This run uses the IHP SG13G2 PDK with a modified .lib file. The gates' delay, capacitance and power values were changed, so the results differ from those of the original IHP SG13G2. The other PDK files (.lef, .gds, wire RC) are unchanged.

--- src/rtl/arb_pkg.sv ---
// Shared defaults and index type for the ingress queue and the round-robin arbiter
// that drives its grant vector.
package arb_pkg;
  localparam int NUM_PORTS_DEF = 4;
  localparam int DATA_W_DEF    = 8;
  localparam int DEPTH_DEF     = 2;

  typedef logic [$clog2(NUM_PORTS_DEF)-1:0] port_idx_t;
endpackage

--- src/rtl/arb_ingress_queue_if.sv ---
// Bundle of the ingress push ports, the arbiter request/grant pair and the output stage.
// slave = the queue itself, master = the surrounding environment (requesters, arbiter, sink).
interface arb_ingress_queue_if
  import arb_pkg::*;
#(
  parameter int NUM_PORTS = NUM_PORTS_DEF,
  parameter int DATA_W    = DATA_W_DEF
);
  localparam int PW = $clog2(NUM_PORTS);

  // Push side: a word moves when in_valid_i[k] && in_ready_o[k] at a rising edge.
  // Output side: a word moves when out_valid_o && out_ready_i at a rising edge.
  logic [NUM_PORTS-1:0]        in_valid_i;
  logic [NUM_PORTS-1:0]        in_ready_o;
  logic [NUM_PORTS*DATA_W-1:0] in_data_i;
  logic [NUM_PORTS-1:0]        arb_req_o;
  logic [NUM_PORTS-1:0]        arb_gnt_i;
  logic                        out_valid_o;
  logic                        out_ready_i;
  logic [DATA_W-1:0]           out_data_o;
  logic [PW-1:0]               out_port_o;
  logic                        err_o;

  modport slave (
    input  in_valid_i, in_data_i, arb_gnt_i, out_ready_i,
    output in_ready_o, arb_req_o, out_valid_o, out_data_o, out_port_o, err_o
  );

  modport master (
    output in_valid_i, in_data_i, arb_gnt_i, out_ready_i,
    input  in_ready_o, arb_req_o, out_valid_o, out_data_o, out_port_o, err_o
  );
endinterface

--- src/rtl/arb_port_fifo.sv ---
// Per-port DEPTH-entry FIFO. Ready comes from registered count only, so a full FIFO
// refuses a push even when it is popped in the same cycle.
module arb_port_fifo #(
  parameter int DATA_W = 8,
  parameter int DEPTH  = 2
) (
  input  logic              clk,
  input  logic              reset,
  input  logic              push_valid_i,
  output logic              push_ready_o,
  input  logic [DATA_W-1:0] push_data_i,
  input  logic              pop_i,
  output logic              empty_o,
  output logic [DATA_W-1:0] head_o
);
  localparam int AW = $clog2(DEPTH);
  localparam int CW = AW + 1;

  logic [AW-1:0]                  wptr_q, wptr_d;
  logic [AW-1:0]                  rptr_q, rptr_d;
  logic [CW-1:0]                  count_q, count_d;
  logic [DEPTH-1:0][DATA_W-1:0]   mem_q, mem_d;
  logic                           do_push, do_pop;

  always_comb begin
    push_ready_o = (count_q != CW'(DEPTH));
    empty_o      = (count_q == '0);
    head_o       = mem_q[rptr_q];
    do_push      = push_valid_i && push_ready_o;
    do_pop       = pop_i && !empty_o;

    mem_d   = mem_q;
    wptr_d  = wptr_q;
    rptr_d  = rptr_q;
    count_d = count_q;
    if (do_push) begin
      mem_d[wptr_q] = push_data_i;
      wptr_d        = wptr_q + AW'(1);
    end
    if (do_pop) begin
      rptr_d = rptr_q + AW'(1);
    end
    // Pointers wrap naturally because DEPTH is a power of two.
    case ({do_push, do_pop})
      2'b10:   count_d = count_q + CW'(1);
      2'b01:   count_d = count_q - CW'(1);
      default: count_d = count_q;
    endcase
  end

  always_ff @(posedge clk or negedge reset) begin
    if (!reset) begin
      mem_q   <= '0;
      wptr_q  <= '0;
      rptr_q  <= '0;
      count_q <= '0;
    end else begin
      mem_q   <= mem_d;
      wptr_q  <= wptr_d;
      rptr_q  <= rptr_d;
      count_q <= count_d;
    end
  end
endmodule

--- src/rtl/arb_ingress_queue.sv ---
// Per-port ingress FIFOs feeding one registered output stage; an external round-robin
// arbiter picks the port each cycle, and malformed grants are flagged on a sticky error.
module arb_ingress_queue
  import arb_pkg::*;
#(
  parameter int NUM_PORTS = NUM_PORTS_DEF,
  parameter int DATA_W    = DATA_W_DEF,
  parameter int DEPTH     = DEPTH_DEF
) (
  input  logic              clk,
  input  logic              reset,
  arb_ingress_queue_if.slave bus
);
  localparam int PW = $clog2(NUM_PORTS);
  localparam logic [NUM_PORTS-1:0] ONE = {{(NUM_PORTS-1){1'b0}}, 1'b1};

  logic [NUM_PORTS-1:0]             empty, ready, pop, req;
  logic [NUM_PORTS-1:0][DATA_W-1:0] head;
  logic                             load_ok, gnt_onehot, gnt_covered, gnt_legal;
  logic [PW-1:0]                    gnt_idx;

  logic              out_valid_q, out_valid_d;
  logic [DATA_W-1:0] out_data_q, out_data_d;
  logic [PW-1:0]     out_port_q, out_port_d;
  logic              err_q, err_d;

  for (genvar k = 0; k < NUM_PORTS; k++) begin : g_port
    arb_port_fifo #(
      .DATA_W (DATA_W),
      .DEPTH  (DEPTH)
    ) u_fifo (
      .clk          (clk),
      .reset        (reset),
      .push_valid_i (bus.in_valid_i[k]),
      .push_ready_o (ready[k]),
      .push_data_i  (bus.in_data_i[k*DATA_W +: DATA_W]),
      .pop_i        (pop[k]),
      .empty_o      (empty[k]),
      .head_o       (head[k])
    );
  end

  always_comb begin
    load_ok     = !out_valid_q || bus.out_ready_i;
    req         = ~empty & {NUM_PORTS{load_ok}};
    gnt_onehot  = (bus.arb_gnt_i != '0) && ((bus.arb_gnt_i & (bus.arb_gnt_i - ONE)) == '0);
    gnt_covered = ((bus.arb_gnt_i & ~req) == '0);
    // A grant to a non-requesting port is illegal; this also blocks loads while stalled.
    gnt_legal   = gnt_onehot && gnt_covered;

    gnt_idx = '0;
    for (int k = 0; k < NUM_PORTS; k++) begin
      if (bus.arb_gnt_i[k]) gnt_idx = PW'(k);
    end

    pop         = gnt_legal ? bus.arb_gnt_i : '0;
    out_valid_d = out_valid_q;
    out_data_d  = out_data_q;
    out_port_d  = out_port_q;
    err_d       = err_q || ((bus.arb_gnt_i != '0) && !gnt_legal);
    if (gnt_legal) begin
      out_valid_d = 1'b1;
      out_data_d  = head[gnt_idx];
      out_port_d  = gnt_idx;
    end else if (bus.out_ready_i) begin
      out_valid_d = 1'b0;
    end
  end

  always_ff @(posedge clk or negedge reset) begin
    if (!reset) begin
      out_valid_q <= 1'b0;
      out_data_q  <= '0;
      out_port_q  <= '0;
      err_q       <= 1'b0;
    end else begin
      out_valid_q <= out_valid_d;
      out_data_q  <= out_data_d;
      out_port_q  <= out_port_d;
      err_q       <= err_d;
    end
  end

  assign bus.in_ready_o  = ready;
  assign bus.arb_req_o   = req;
  assign bus.out_valid_o = out_valid_q;
  assign bus.out_data_o  = out_data_q;
  assign bus.out_port_o  = out_port_q;
  assign bus.err_o       = err_q;
endmodule

--- src/flat_wrapper.sv ---
// flat-port wrapper written by rule: the top's interface ports become plain ports
module arb_ingress_queue_flat import arb_pkg::*;
#(
  parameter int NUM_PORTS = NUM_PORTS_DEF,
  parameter int DATA_W    = DATA_W_DEF,
  parameter int DEPTH     = DEPTH_DEF
)
  (clk, reset, bus_in_valid_i, bus_in_data_i, bus_arb_gnt_i, bus_out_ready_i, bus_in_ready_o, bus_arb_req_o, bus_out_valid_o, bus_out_data_o, bus_out_port_o, bus_err_o);
  arb_ingress_queue_if #(.NUM_PORTS(NUM_PORTS), .DATA_W(DATA_W)) bus_i ();
  input  logic clk;
  input  logic reset;
  input wire logic [$bits(bus_i.in_valid_i)-1:0] bus_in_valid_i;
  input wire logic [$bits(bus_i.in_data_i)-1:0] bus_in_data_i;
  input wire logic [$bits(bus_i.arb_gnt_i)-1:0] bus_arb_gnt_i;
  input wire logic [$bits(bus_i.out_ready_i)-1:0] bus_out_ready_i;
  output wire logic [$bits(bus_i.in_ready_o)-1:0] bus_in_ready_o;
  output wire logic [$bits(bus_i.arb_req_o)-1:0] bus_arb_req_o;
  output wire logic [$bits(bus_i.out_valid_o)-1:0] bus_out_valid_o;
  output wire logic [$bits(bus_i.out_data_o)-1:0] bus_out_data_o;
  output wire logic [$bits(bus_i.out_port_o)-1:0] bus_out_port_o;
  output wire logic [$bits(bus_i.err_o)-1:0] bus_err_o;
  assign bus_i.in_valid_i = bus_in_valid_i;
  assign bus_i.in_data_i = bus_in_data_i;
  assign bus_i.arb_gnt_i = bus_arb_gnt_i;
  assign bus_i.out_ready_i = bus_out_ready_i;
  assign bus_in_ready_o = bus_i.in_ready_o;
  assign bus_arb_req_o = bus_i.arb_req_o;
  assign bus_out_valid_o = bus_i.out_valid_o;
  assign bus_out_data_o = bus_i.out_data_o;
  assign bus_out_port_o = bus_i.out_port_o;
  assign bus_err_o = bus_i.err_o;
  arb_ingress_queue #(.NUM_PORTS(NUM_PORTS), .DATA_W(DATA_W), .DEPTH(DEPTH)) u_core (.clk(clk), .reset(reset), .bus(bus_i));
endmodule
--- config.mk ---
export PLATFORM = ihp-sg13g2
export DESIGN_NAME = arb_ingress_queue_flat
export DESIGN_NICKNAME = d
export VERILOG_FILES = /design/src/rtl/arb_pkg.sv /design/src/rtl/arb_ingress_queue_if.sv /design/src/rtl/arb_port_fifo.sv /design/src/rtl/arb_ingress_queue.sv /design/src/flat_wrapper.sv
export SDC_FILE = /design/constraint.sdc
export NUM_CORES = 1
export LEC_CHECK = 0
export ABC_AREA = 1
export BUFFER_PORTS_ARGS = -buffer_cell sg13g2_buf_2
export CAP_MARGIN = 20
export CORE_ASPECT_RATIO = 1.1
export CORE_MARGIN = 25
export CORE_UTILIZATION = 50
export CTS_CLUSTER_SIZE = 5
export DETAILED_ROUTE_END_ITERATION = 12
export LIB_FILES = /design/modified/sg13g2_stdcell_typ_1p20V_25C.lib
export PLACE_DENSITY = 0.77
export SLEW_MARGIN = 25
export SYNTH_ARGS = -nofsm -noshare
export SYNTH_HDL_FRONTEND = slang
export SYNTH_HIERARCHICAL = 1
export SYNTH_SLANG_ARGS = --single-unit
--- constraint.sdc ---
create_clock -name clk -period 1.2 [get_ports clk]
set_input_delay 0.12 -clock clk [delete_from_list [all_inputs] [get_ports clk]]
set_output_delay 0.12 -clock clk [all_outputs]
set_load 0.05 [all_outputs]
--- ihp-sg13g2_excerpts/config.mk ---
# Excerpt of ihp-sg13g2/config.mk
# A value set with ?= is a default, which the design's own settings replace.
export DONT_USE_CELLS += \
sg13g2_lgcp_1 \
sg13g2_sighold \
sg13g2_slgcp_1 \
sg13g2_dfrbp_2
export IO_PLACER_V ?= Metal2
export IO_PLACER_H ?= Metal3
export CORE_MARGIN ?= 17.5
export PLACE_DENSITY ?= 0.65
export MIN_ROUTING_LAYER    ?= Metal2
export MAX_ROUTING_LAYER    ?= Metal5
--- ihp-sg13g2_excerpts/tech.lef ---
# Excerpt of ihp-sg13g2/lef/sg13g2_tech.lef
LAYER Metal2
  TYPE ROUTING ;
  DIRECTION VERTICAL ;
  PITCH 0.48 ;
  WIDTH 0.20 ;
END Metal2
LAYER Metal3
  TYPE ROUTING ;
  DIRECTION HORIZONTAL ;
  PITCH 0.42 ;
  WIDTH 0.20 ;
END Metal3
LAYER Metal4
  TYPE ROUTING ;
  DIRECTION VERTICAL ;
  PITCH 0.48 ;
  WIDTH 0.20 ;
END Metal4
LAYER Metal5
  TYPE ROUTING ;
  DIRECTION HORIZONTAL ;
  PITCH 0.42 ;
  WIDTH 0.20 ;
END Metal5
# Excerpt of ihp-sg13g2/lef/sg13g2_stdcell.lef
SITE CoreSite
  CLASS CORE ;
  SIZE 0.48 BY 3.78 ;
END CoreSite
--- ihp-sg13g2_excerpts/setRC.tcl ---
# Excerpt of ihp-sg13g2/setRC.tcl
# Resistance in kohm and capacitance in pF, per um of wire. Final timing uses extracted values instead.
set_layer_rc -layer Metal2 -resistance 2.53519E-03 -capacitance 1.69121E-04
set_layer_rc -layer Metal3 -resistance 1.54329E-03 -capacitance 1.82832E-04
set_layer_rc -layer Metal4 -resistance 6.31424E-04 -capacitance 1.66454E-04
set_layer_rc -layer Metal5 -resistance 6.84051E-04 -capacitance 8.57431E-05
set_wire_rc -signal -resistance 2.07259E-03 -capacitance 1.73072E-04
set_wire_rc -clock -resistance 2.48603E-03 -capacitance 1.44812E-04
--- ihp-sg13g2_excerpts/modified/cells.lib ---
/* Modified .lib (not the original IHP SG13G2 values) */
/* Excerpt of the modified library that the flow read. Cells: for some kinds of gate, the type with
   the most instances after synthesis. It also covers part of the worst setup path after synthesis.
   Some of that path's arcs have their delay table, with only the index points near the path's slews
   and loads. Further tables are examples, with their first few index points only. Everything else
   is left out. */
/* /design/modified/sg13g2_stdcell_typ_1p20V_25C.lib (modified) */
library (sg13g2_stdcell_typ_1p20V_25C) {
  delay_model : table_lookup;
  capacitive_load_unit (1,pf);
  leakage_power_unit : "1pW";
  time_unit : "1ns";
  voltage_unit : "1V";
  input_threshold_pct_fall : 50;
  input_threshold_pct_rise : 50;
  nom_voltage : 1.2;
  output_threshold_pct_fall : 50;
  output_threshold_pct_rise : 50;
  slew_lower_threshold_pct_fall : 20;
  slew_lower_threshold_pct_rise : 20;
  slew_upper_threshold_pct_fall : 80;
  slew_upper_threshold_pct_rise : 80;
  power_lut_template (POWER_7x7ds1) {
    variable_1 : input_transition_time;
    variable_2 : total_output_net_capacitance;
  }
  lu_table_template (TIMING_DELAY_7x7ds1) {
    variable_1 : input_net_transition;
    variable_2 : total_output_net_capacitance;
  }
  power_lut_template (passive_POWER_7x1ds1) {
    variable_1 : input_transition_time;
  }
  cell (sg13g2_a21oi_1) {
    area : 9.072;
    cell_leakage_power : 152.254;
    pin (Y) {
      direction : "output";
      function : "!((A1*A2)+B1)";
      timing () {
        related_pin : "A1";
        timing_sense : negative_unate;
        timing_type : combinational;
        cell_rise (TIMING_DELAY_7x7ds1) {
          index_1 ("0.0186, 0.0966, 0.174");
          index_2 ("0.001, 0.0234, 0.039");
          values ( \
            "0.0436265, 0.166194, 0.249924", \
            "0.0675625, 0.196381, 0.280506", \
            "0.080665, 0.22176, 0.306956" \
          );
        }
      }
    }
    pin (A1) {
      direction : "input";
      capacitance : 0.00319476;
      rise_capacitance : 0.00316508;
      fall_capacitance : 0.00322444;
    }
    pin (A2) {
      direction : "input";
      capacitance : 0.00323246;
      rise_capacitance : 0.00328157;
      fall_capacitance : 0.00318335;
    }
    pin (B1) {
      direction : "input";
      capacitance : 0.00305099;
      rise_capacitance : 0.00312573;
      fall_capacitance : 0.00297626;
    }
  }
  cell (sg13g2_and3_1) {
    area : 12.7008;
    cell_leakage_power : 149.595;
    pin (X) {
      direction : "output";
      function : "(A*B*C)";
      timing () {
        related_pin : "A";
        timing_sense : positive_unate;
        timing_type : combinational;
        cell_rise (TIMING_DELAY_7x7ds1) {
          index_1 ("0.0186, 0.0966, 0.174");
          index_2 ("0.001, 0.0234, 0.039");
          values ( \
            "0.0674253, 0.124131, 0.157103", \
            "0.091275, 0.148363, 0.181552", \
            "0.108637, 0.166877, 0.200081" \
          );
        }
      }
    }
    pin (A) {
      direction : "input";
      capacitance : 0.00334715;
      rise_capacitance : 0.00333775;
      fall_capacitance : 0.00335654;
    }
    pin (B) {
      direction : "input";
      capacitance : 0.00331902;
      rise_capacitance : 0.00337462;
      fall_capacitance : 0.00326342;
    }
    pin (C) {
      direction : "input";
      capacitance : 0.00332967;
      rise_capacitance : 0.00340113;
      fall_capacitance : 0.00325822;
    }
  }
  cell (sg13g2_buf_2) {
    area : 9.072;
    cell_leakage_power : 203.33;
    pin (X) {
      direction : "output";
      function : "A";
    }
    pin (A) {
      direction : "input";
      capacitance : 0.00225256;
      rise_capacitance : 0.00229018;
      fall_capacitance : 0.00221495;
    }
  }
  cell (sg13g2_buf_4) {
    area : 14.5152;
    pin (X) {
      direction : "output";
      function : "A";
      timing () {
        related_pin : "A";
        timing_sense : positive_unate;
        timing_type : combinational;
        cell_rise (TIMING_DELAY_7x7ds1) {
          index_1 ("0.0186, 0.0966");
          index_2 ("0.001, 0.0936");
          values ( \
            "0.0439349, 0.0908126", \
            "0.0697884, 0.117399" \
          );
        }
      }
    }
    pin (A) {
      direction : "input";
      capacitance : 0.00318385;
      rise_capacitance : 0.00331891;
      fall_capacitance : 0.00304879;
    }
  }
  cell (sg13g2_dfrbpq_1) {
    area : 48.9888;
    cell_leakage_power : 377.782;
    pin (Q) {
      direction : "output";
      function : "IQ";
      timing () {
        related_pin : "CLK";
        timing_sense : non_unate;
        timing_type : rising_edge;
        cell_fall (TIMING_DELAY_7x7ds1) {
          index_1 ("0.0186, 0.0966, 0.174");
          index_2 ("0.039, 0.0648");
          values ( \
            "0.136489, 0.168481", \
            "0.157698, 0.189673", \
            "0.171819, 0.203783" \
          );
        }
      }
    }
    pin (CLK) {
      direction : "input";
      capacitance : 0.00354519;
      rise_capacitance : 0.00380077;
      fall_capacitance : 0.00324701;
      internal_power () {
        rise_power (passive_POWER_7x1ds1) {
          index_1 ("0.0186, 0.0966, 0.174");
          values ( \
            "0.0124829, 0.0120464, 0.0120762" \
          );
        }
      }
    }
    pin (D) {
      direction : "input";
      capacitance : 0.00181711;
      rise_capacitance : 0.0018042;
      fall_capacitance : 0.00183004;
    }
    pin (RESET_B) {
      direction : "input";
      capacitance : 0.00651092;
      rise_capacitance : 0.00652364;
      fall_capacitance : 0.00650033;
    }
    ff (IQ,IQN) {
      clear : "RESET_B'";
      clocked_on : "CLK";
      next_state : "D";
    }
  }
  cell (sg13g2_inv_1) {
    area : 5.4432;
    cell_leakage_power : 88.8345;
    pin (Y) {
      direction : "output";
      function : "!(A)";
      internal_power () {
        related_pin : "A";
        rise_power (POWER_7x7ds1) {
          index_1 ("0.0186, 0.0966");
          index_2 ("0.001, 0.0234, 0.039");
          values ( \
            "0.00171576, 0.00220636, 0.00219961", \
            "0.00171525, 0.00193326, 0.00201989" \
          );
        }
      }
    }
    pin (A) {
      direction : "input";
      capacitance : 0.00381371;
      rise_capacitance : 0.00388254;
      fall_capacitance : 0.00374489;
    }
  }
  cell (sg13g2_inv_4) {
    area : 10.8864;
    pin (Y) {
      direction : "output";
      function : "!(A)";
      timing () {
        related_pin : "A";
        timing_sense : negative_unate;
        timing_type : combinational;
        cell_rise (TIMING_DELAY_7x7ds1) {
          index_1 ("0.0966, 0.174, 0.3294");
          index_2 ("0.001, 0.0936");
          values ( \
            "0.0177076, 0.0722897", \
            "0.0216434, 0.0913938", \
            "0.0261941, 0.12095" \
          );
        }
      }
    }
    pin (A) {
      direction : "input";
      capacitance : 0.0149241;
      rise_capacitance : 0.0151917;
      fall_capacitance : 0.0146563;
    }
  }
  cell (sg13g2_nand2_1) {
    area : 7.2576;
    cell_leakage_power : 121.056;
    pin (Y) {
      direction : "output";
      function : "!(A*B)";
      timing () {
        related_pin : "A";
        timing_sense : negative_unate;
        timing_type : combinational;
        cell_rise (TIMING_DELAY_7x7ds1) {
          index_1 ("0.0186, 0.0966");
          index_2 ("0.001, 0.0234, 0.039");
          values ( \
            "0.0213549, 0.0816487, 0.12229", \
            "0.0410833, 0.121742, 0.163834" \
          );
        }
      }
    }
    pin (A) {
      direction : "input";
      capacitance : 0.00297251;
      rise_capacitance : 0.00301547;
      fall_capacitance : 0.00292955;
    }
    pin (B) {
      direction : "input";
      capacitance : 0.00306746;
      rise_capacitance : 0.00318891;
      fall_capacitance : 0.00294601;
    }
  }
  cell (sg13g2_nor2_1) {
    area : 7.2576;
    cell_leakage_power : 76.2896;
    pin (Y) {
      direction : "output";
      function : "!(A+B)";
      timing () {
        related_pin : "B";
        timing_sense : negative_unate;
        timing_type : combinational;
        cell_fall (TIMING_DELAY_7x7ds1) {
          index_1 ("0.0186, 0.0966, 0.174, 0.3294");
          index_2 ("0.001, 0.0234");
          values ( \
            "0.0149183, 0.0501436", \
            "0.0293736, 0.0814511", \
            "0.0370896, 0.104827", \
            "0.0468311, 0.13978" \
          );
        }
      }
      internal_power () {
        related_pin : "B";
        rise_power (POWER_7x7ds1) {
          index_1 ("0.0186, 0.0966");
          index_2 ("0.001, 0.0234");
          values ( \
            "0.00242614, 0.00287993", \
            "0.00233554, 0.00260482" \
          );
        }
      }
    }
    pin (A) {
      direction : "input";
      capacitance : 0.00386166;
      rise_capacitance : 0.00382547;
      fall_capacitance : 0.00389786;
    }
    pin (B) {
      direction : "input";
      capacitance : 0.00370721;
      rise_capacitance : 0.00380082;
      fall_capacitance : 0.00361358;
    }
  }
  cell (sg13g2_o21ai_1) {
    area : 9.072;
    cell_leakage_power : 141.837;
    pin (Y) {
      direction : "output";
      function : "!((A1+A2)*B1)";
      timing () {
        related_pin : "A1";
        timing_sense : negative_unate;
        timing_type : combinational;
        cell_rise (TIMING_DELAY_7x7ds1) {
          index_1 ("0.0186, 0.0966");
          index_2 ("0.001, 0.0234");
          values ( \
            "0.0461206, 0.154303", \
            "0.0657903, 0.176662" \
          );
        }
      }
    }
    pin (A1) {
      direction : "input";
      capacitance : 0.00320297;
      rise_capacitance : 0.00329097;
      fall_capacitance : 0.00311497;
    }
    pin (A2) {
      direction : "input";
      capacitance : 0.00317357;
      rise_capacitance : 0.00335116;
      fall_capacitance : 0.00299598;
    }
    pin (B1) {
      direction : "input";
      capacitance : 0.00304915;
      rise_capacitance : 0.00313464;
      fall_capacitance : 0.00296366;
    }
  }
  cell (sg13g2_or3_2) {
    area : 14.5152;
    cell_leakage_power : 151.643;
    pin (X) {
      direction : "output";
      function : "(A+B+C)";
      timing () {
        related_pin : "A";
        timing_sense : positive_unate;
        timing_type : combinational;
        cell_rise (TIMING_DELAY_7x7ds1) {
          index_1 ("0.0186, 0.0966, 0.174");
          index_2 ("0.001, 0.0468");
          values ( \
            "0.0394684, 0.0785068", \
            "0.0626698, 0.102083", \
            "0.0792928, 0.119781" \
          );
        }
      }
    }
    pin (A) {
      direction : "input";
      capacitance : 0.00271497;
      rise_capacitance : 0.00272368;
      fall_capacitance : 0.00270626;
    }
    pin (B) {
      direction : "input";
      capacitance : 0.00264762;
      rise_capacitance : 0.00268415;
      fall_capacitance : 0.00261109;
    }
    pin (C) {
      direction : "input";
      capacitance : 0.00251655;
      rise_capacitance : 0.00261975;
      fall_capacitance : 0.00241334;
    }
  }
  cell (sg13g2_xnor2_1) {
    area : 14.5152;
    cell_leakage_power : 142.18;
    pin (Y) {
      direction : "output";
      function : "!(A^B)";
      timing () {
        related_pin : "A";
        timing_sense : non_unate;
        timing_type : combinational;
        cell_rise (TIMING_DELAY_7x7ds1) {
          index_1 ("0.0186, 0.0966, 0.174");
          index_2 ("0.001, 0.0234");
          values ( \
            "0.0304618, 0.104392", \
            "0.0458852, 0.122406", \
            "0.0554664, 0.137966" \
          );
        }
      }
    }
    pin (A) {
      direction : "input";
      capacitance : 0.00511583;
      rise_capacitance : 0.00514603;
      fall_capacitance : 0.00508563;
    }
    pin (B) {
      direction : "input";
      capacitance : 0.00463036;
      rise_capacitance : 0.00464975;
      fall_capacitance : 0.00461098;
    }
  }
}
# results with the modified .lib
# Use of the excerpt's cells after synthesis
# lib_cell count area_um2
set synth_cell_usage {}
lappend synth_cell_usage {nor2_1 115 834.6}
lappend synth_cell_usage {inv_1 103 560.6}
lappend synth_cell_usage {dfrbpq_1 92 4507.0}
lappend synth_cell_usage {o21ai_1 59 535.2}
lappend synth_cell_usage {nand2_1 37 268.5}
lappend synth_cell_usage {a21oi_1 24 217.7}
lappend synth_cell_usage {buf_2 10 90.7}
lappend synth_cell_usage {buf_4 8 116.1}
lappend synth_cell_usage {xnor2_1 8 116.1}
lappend synth_cell_usage {inv_4 2 21.8}
lappend synth_cell_usage {or3_2 1 14.5}
lappend synth_cell_usage {and3_1 1 12.7}
lappend synth_cell_usage {{types not in the excerpt (11)} 186 1845.2}
lappend synth_cell_usage {total 646 9140.9}

# Slew, load and delay along the worst setup path after synthesis
# OpenSTA, ideal clock, no wires.
dict set report synth_launch {
  kind {register to register}
  launch_clock_arrival_ns 0.0000
}
# lib_cell pins edges input_slew_ns fanout output_load_pF arc_delay_ns t_out_ns
set synth_arcs {}
lappend synth_arcs {dfrbpq_1 CLK->Q rise->fall 0.0000 2 0.0647 0.1632 0.1632}
lappend synth_arcs {inv_4 A->Y fall->rise 0.1129 3 0.0140 0.0266 0.1899}
lappend synth_arcs {nor2_2 B->Y rise->fall 0.0216 5 0.0197 0.0302 0.2201}
lappend synth_arcs {nor2_1 B->Y fall->rise 0.0251 2 0.0538 0.2353 0.4553}
lappend synth_arcs {nor2_1 B->Y rise->fall 0.3069 1 0.0036 0.0558 0.5112}
lappend synth_arcs {nor2_1 B->Y fall->rise 0.0438 1 0.0038 0.0407 0.5519}
lappend synth_arcs {nor2_1 B->Y rise->fall 0.0372 1 0.0038 0.0234 0.5753}
lappend synth_arcs {nor3_1 B->Y fall->rise 0.0209 2 0.0071 0.0860 0.6612}
lappend synth_arcs {buf_4 A->X rise->rise 0.0872 10 0.0362 0.0848 0.7460}
lappend synth_arcs {nor2_1 B->Y rise->fall 0.0339 1 0.0036 0.0222 0.7682}
lappend synth_arcs {nor2_1 B->Y fall->rise 0.0288 1 0.0018 0.0294 0.7976}
dict set report synth_path_end {
  arrival_time_ns 0.7976
  required_ns 1.1344
  setup_slack_ns 0.3368
}

# results with the modified .lib
==> results.ini <==
[outcome]
status = complete, but fails checks
failed_checks = max-fanout violations

[cells_and_area]
fillCellCount = 986
fin_cells = 753
area_delta_synth_final_pct = 14.8
drive_gt1_frac = 0.147
layout.nets = 794
antenna_cells = 0
seqCellArea_um2 = 4510
multiInputGateArea_um2 = 3630

[clock_network]
cts_tree = done
htreeDepth = 4
cts_hold_buf = 0
post_cts_resized = 0
insertion_delay_ns = 0.16
cts-buffers-inserted = 17
clockRootBuffer = buf_8
clk_path_buf_depth = 2
clk_pin_slew_ns = 0.02
cts_setup_buffers = 0
clkSinkCount = 92

[synth]
ys_types = 23
synthCells = 646
syn_avg_cell_area_um2 = 14.2
ys_ff_latch = 92
ys_seq_area_frac = 0.493
syn_nets = 689
ys_warn_count = 8
netlist_area_um2 = 9140

[route]
firstDrtPassIters = 4
via_per_inst = 5.71
drc_errors = 0
drt_iter0_markers = 244
wl_per_cell_um = 23.0
vias = 4296
ant_nets = 0
wirelength_mm = 17.3

[global_route]
grt_pass1_vias = 4432
grt_max_degree = 17
grt_util_all_layers = 0.0718
metal4_usage = 0.000660
grt_remaining_overflow = 0
grt_pass1_wl_mm = 27.7
grt_most_used_layer = Metal2
antenna_found_initial = 0
grt.metal3_usage = 0.104
grtUsagemetal2 = 0.192

[sta]
slew_headroom = 0.882
drv_fanout = 1
worstMarginPinSlew_ns = 0.295
fmax_mhz = 1080
fin_worst_skew_ns = 0.00327
setup-violations-final = 0
fin_crit_sh = 0.770
drv_slew = 0
period_needed_ns = 0.923
hold_violations = 0
setup_ws_ns = 0.277
grt_setup_unrepaired = no
fin_tns_setup_ns = 0

[floorplan]
initial_core_util = 0.510
tap_cells = 0
fp.dieH_um = 192
io_pins = 63
core_um2 = 17900
chipWidth_um = 179
num_rows = 37
dieArea_um2 = 34300

[pwr]
powerDensity_nw_per_um2 = 1540
leakage_nw = 651
peakVddDrop_mv = 24.7

[min_path]
hold_class = in2reg

[setup_path]
arrival_ns = 1.02
start_kind = register
crit_required_ns = 1.29
critPathMaxFanout = 7
regToRegSetupSlack_ns = 0.28
cp-end-kind = register
worst-setup-path-type = reg2reg

[placement]
hpwl_mm = 13.9
gp_congestion = 0.518
dp_slack_ns = 0.284
portBuffers = 62
dpl.cell_count = 732

[job]
maxCapViolCount = 0

power by group:
part	internal (W)	switching, W
clock	0.00298	0.000983
sequential	0.00683	0.000581
combinational	0.00195	0.00286
final timing paths:
kind,startpoint,to,depth (start not counted)
worst max-delay path,u_core/g_port[3].u_fifo/count_q[0],u_core/g_port[0].u_fifo/count_q[1],9
worst min-delay path,bus_in_valid_i[1],u_core/g_port[1].u_fifo/count_q[0],3
worst max register to register,u_core/g_port[3].u_fifo/count_q[0],u_core/g_port[0].u_fifo/count_q[1],9
worst min register to register,u_core/g_port[2].u_fifo/rptr_q,u_core/g_port[2].u_fifo/rptr_q,1
max in group asynchronous,reset,u_core/g_port[0].u_fifo/mem_q[7],4
min in group asynchronous,reset,u_core/g_port[1].u_fifo/mem_q[11],1
flip-flops by register name, summed over array words and instances (netlist names):
signal	count
u_core/bus.out_port_o	2
u_core/g_port.u_fifo/mem_q	64
u_core/bus.out_valid_o	1
u_core/g_port.u_fifo/rptr_q	4
u_core/g_port.u_fifo/count_q	8
u_core/g_port.u_fifo/wptr_q	4
u_core/bus.out_data_o	8
u_core/bus.err_o	1
stage by stage:
stage / hold WS [ns] / total power [W] / instance area, um^2 / utilization
final: 0.0774 / 0.0162 / 10500 / 0.586
after detailed placement: 0.156 / 0.0122 / 9730 / 0.543
after CTS: 0.0651 / 0.0163 / 10500 / 0.586
after global routing: 0.0676 / 0.0170 / 10500 / 0.586
after global placement: 0.156 / 0.0121 / 9730 / 0.543
after floorplan: 0.174 / 0.0111 / 9140 / -
layer usage:
metal	vias to the layer above	routed length [um]
Metal5	-	0
Metal4	0	549
Metal3	93	7030
Metal2	1908	9770
Metal1	2295	-
critical path: stages (launching register included):
cell and delay [ns]:
dfrbpq_1 0.12, nor2_1 0.10, inv_1 0.03, o21ai_1 0.04, o21ai_1 0.06, o21ai_1 0.21, nor2_1 0.09, nor3_1 0.11
nand2_1 0.07, o21ai_1 0.03
logic make-up after synthesis:
group	share of synthesized area
compound gates	0.0824
flops	0.493
simple gates	0.296
xor+xnor	0.0191
buf+inv	0.110
placed cells by master, fill, tap and decap left out:
cell type	instances
buf_1	48
nor2_2	7
inv_1	107
nand4_1	1
nand2b_1	1
nand2_1	37
and3_1	1
o21ai_1	59
nor3_2	10
buf_2	65
inv_2	9
buf_16	16
nor2_1	115
or3_2	1
inv_4	2
xnor2_1	8
nor2b_1	67
or2_1	1
buf_8	1
xor2_1	4
nor3_1	77
dfrbpq_1	92
a21oi_1	24
synthesized netlist by cell type (all sizes together):
| master | instances | area, um^2 |
|---|---|---|
| buf | 27 | 354 |
| nor3 | 87 | 862 |
| dfrbpq | 92 | 4510 |
| xnor2 | 8 | 116 |
| nand2b | 1 | 9.07 |
| nor2 | 122 | 911 |
| or3 | 1 | 14.5 |
| and3 | 1 | 12.7 |
| xor2 | 4 | 58.1 |
| nand2 | 37 | 269 |
| inv | 114 | 648 |
| a21oi | 24 | 218 |
| nand4 | 1 | 10.9 |
| or2 | 1 | 9.07 |
| o21ai | 59 | 535 |
| nor2b | 67 | 608 |
final cells by class:
cell class / count / area share
clock buffers: 17 / 0.0714
clock inverters: 4 / 0.00207
inverters: 114 / 0.0617
multi-input cells: 413 / 0.346
flip-flops and latches: 92 / 0.429
repair buffers: 113 / 0.0894
Note: power is estimated with default switching activity, not from simulation.
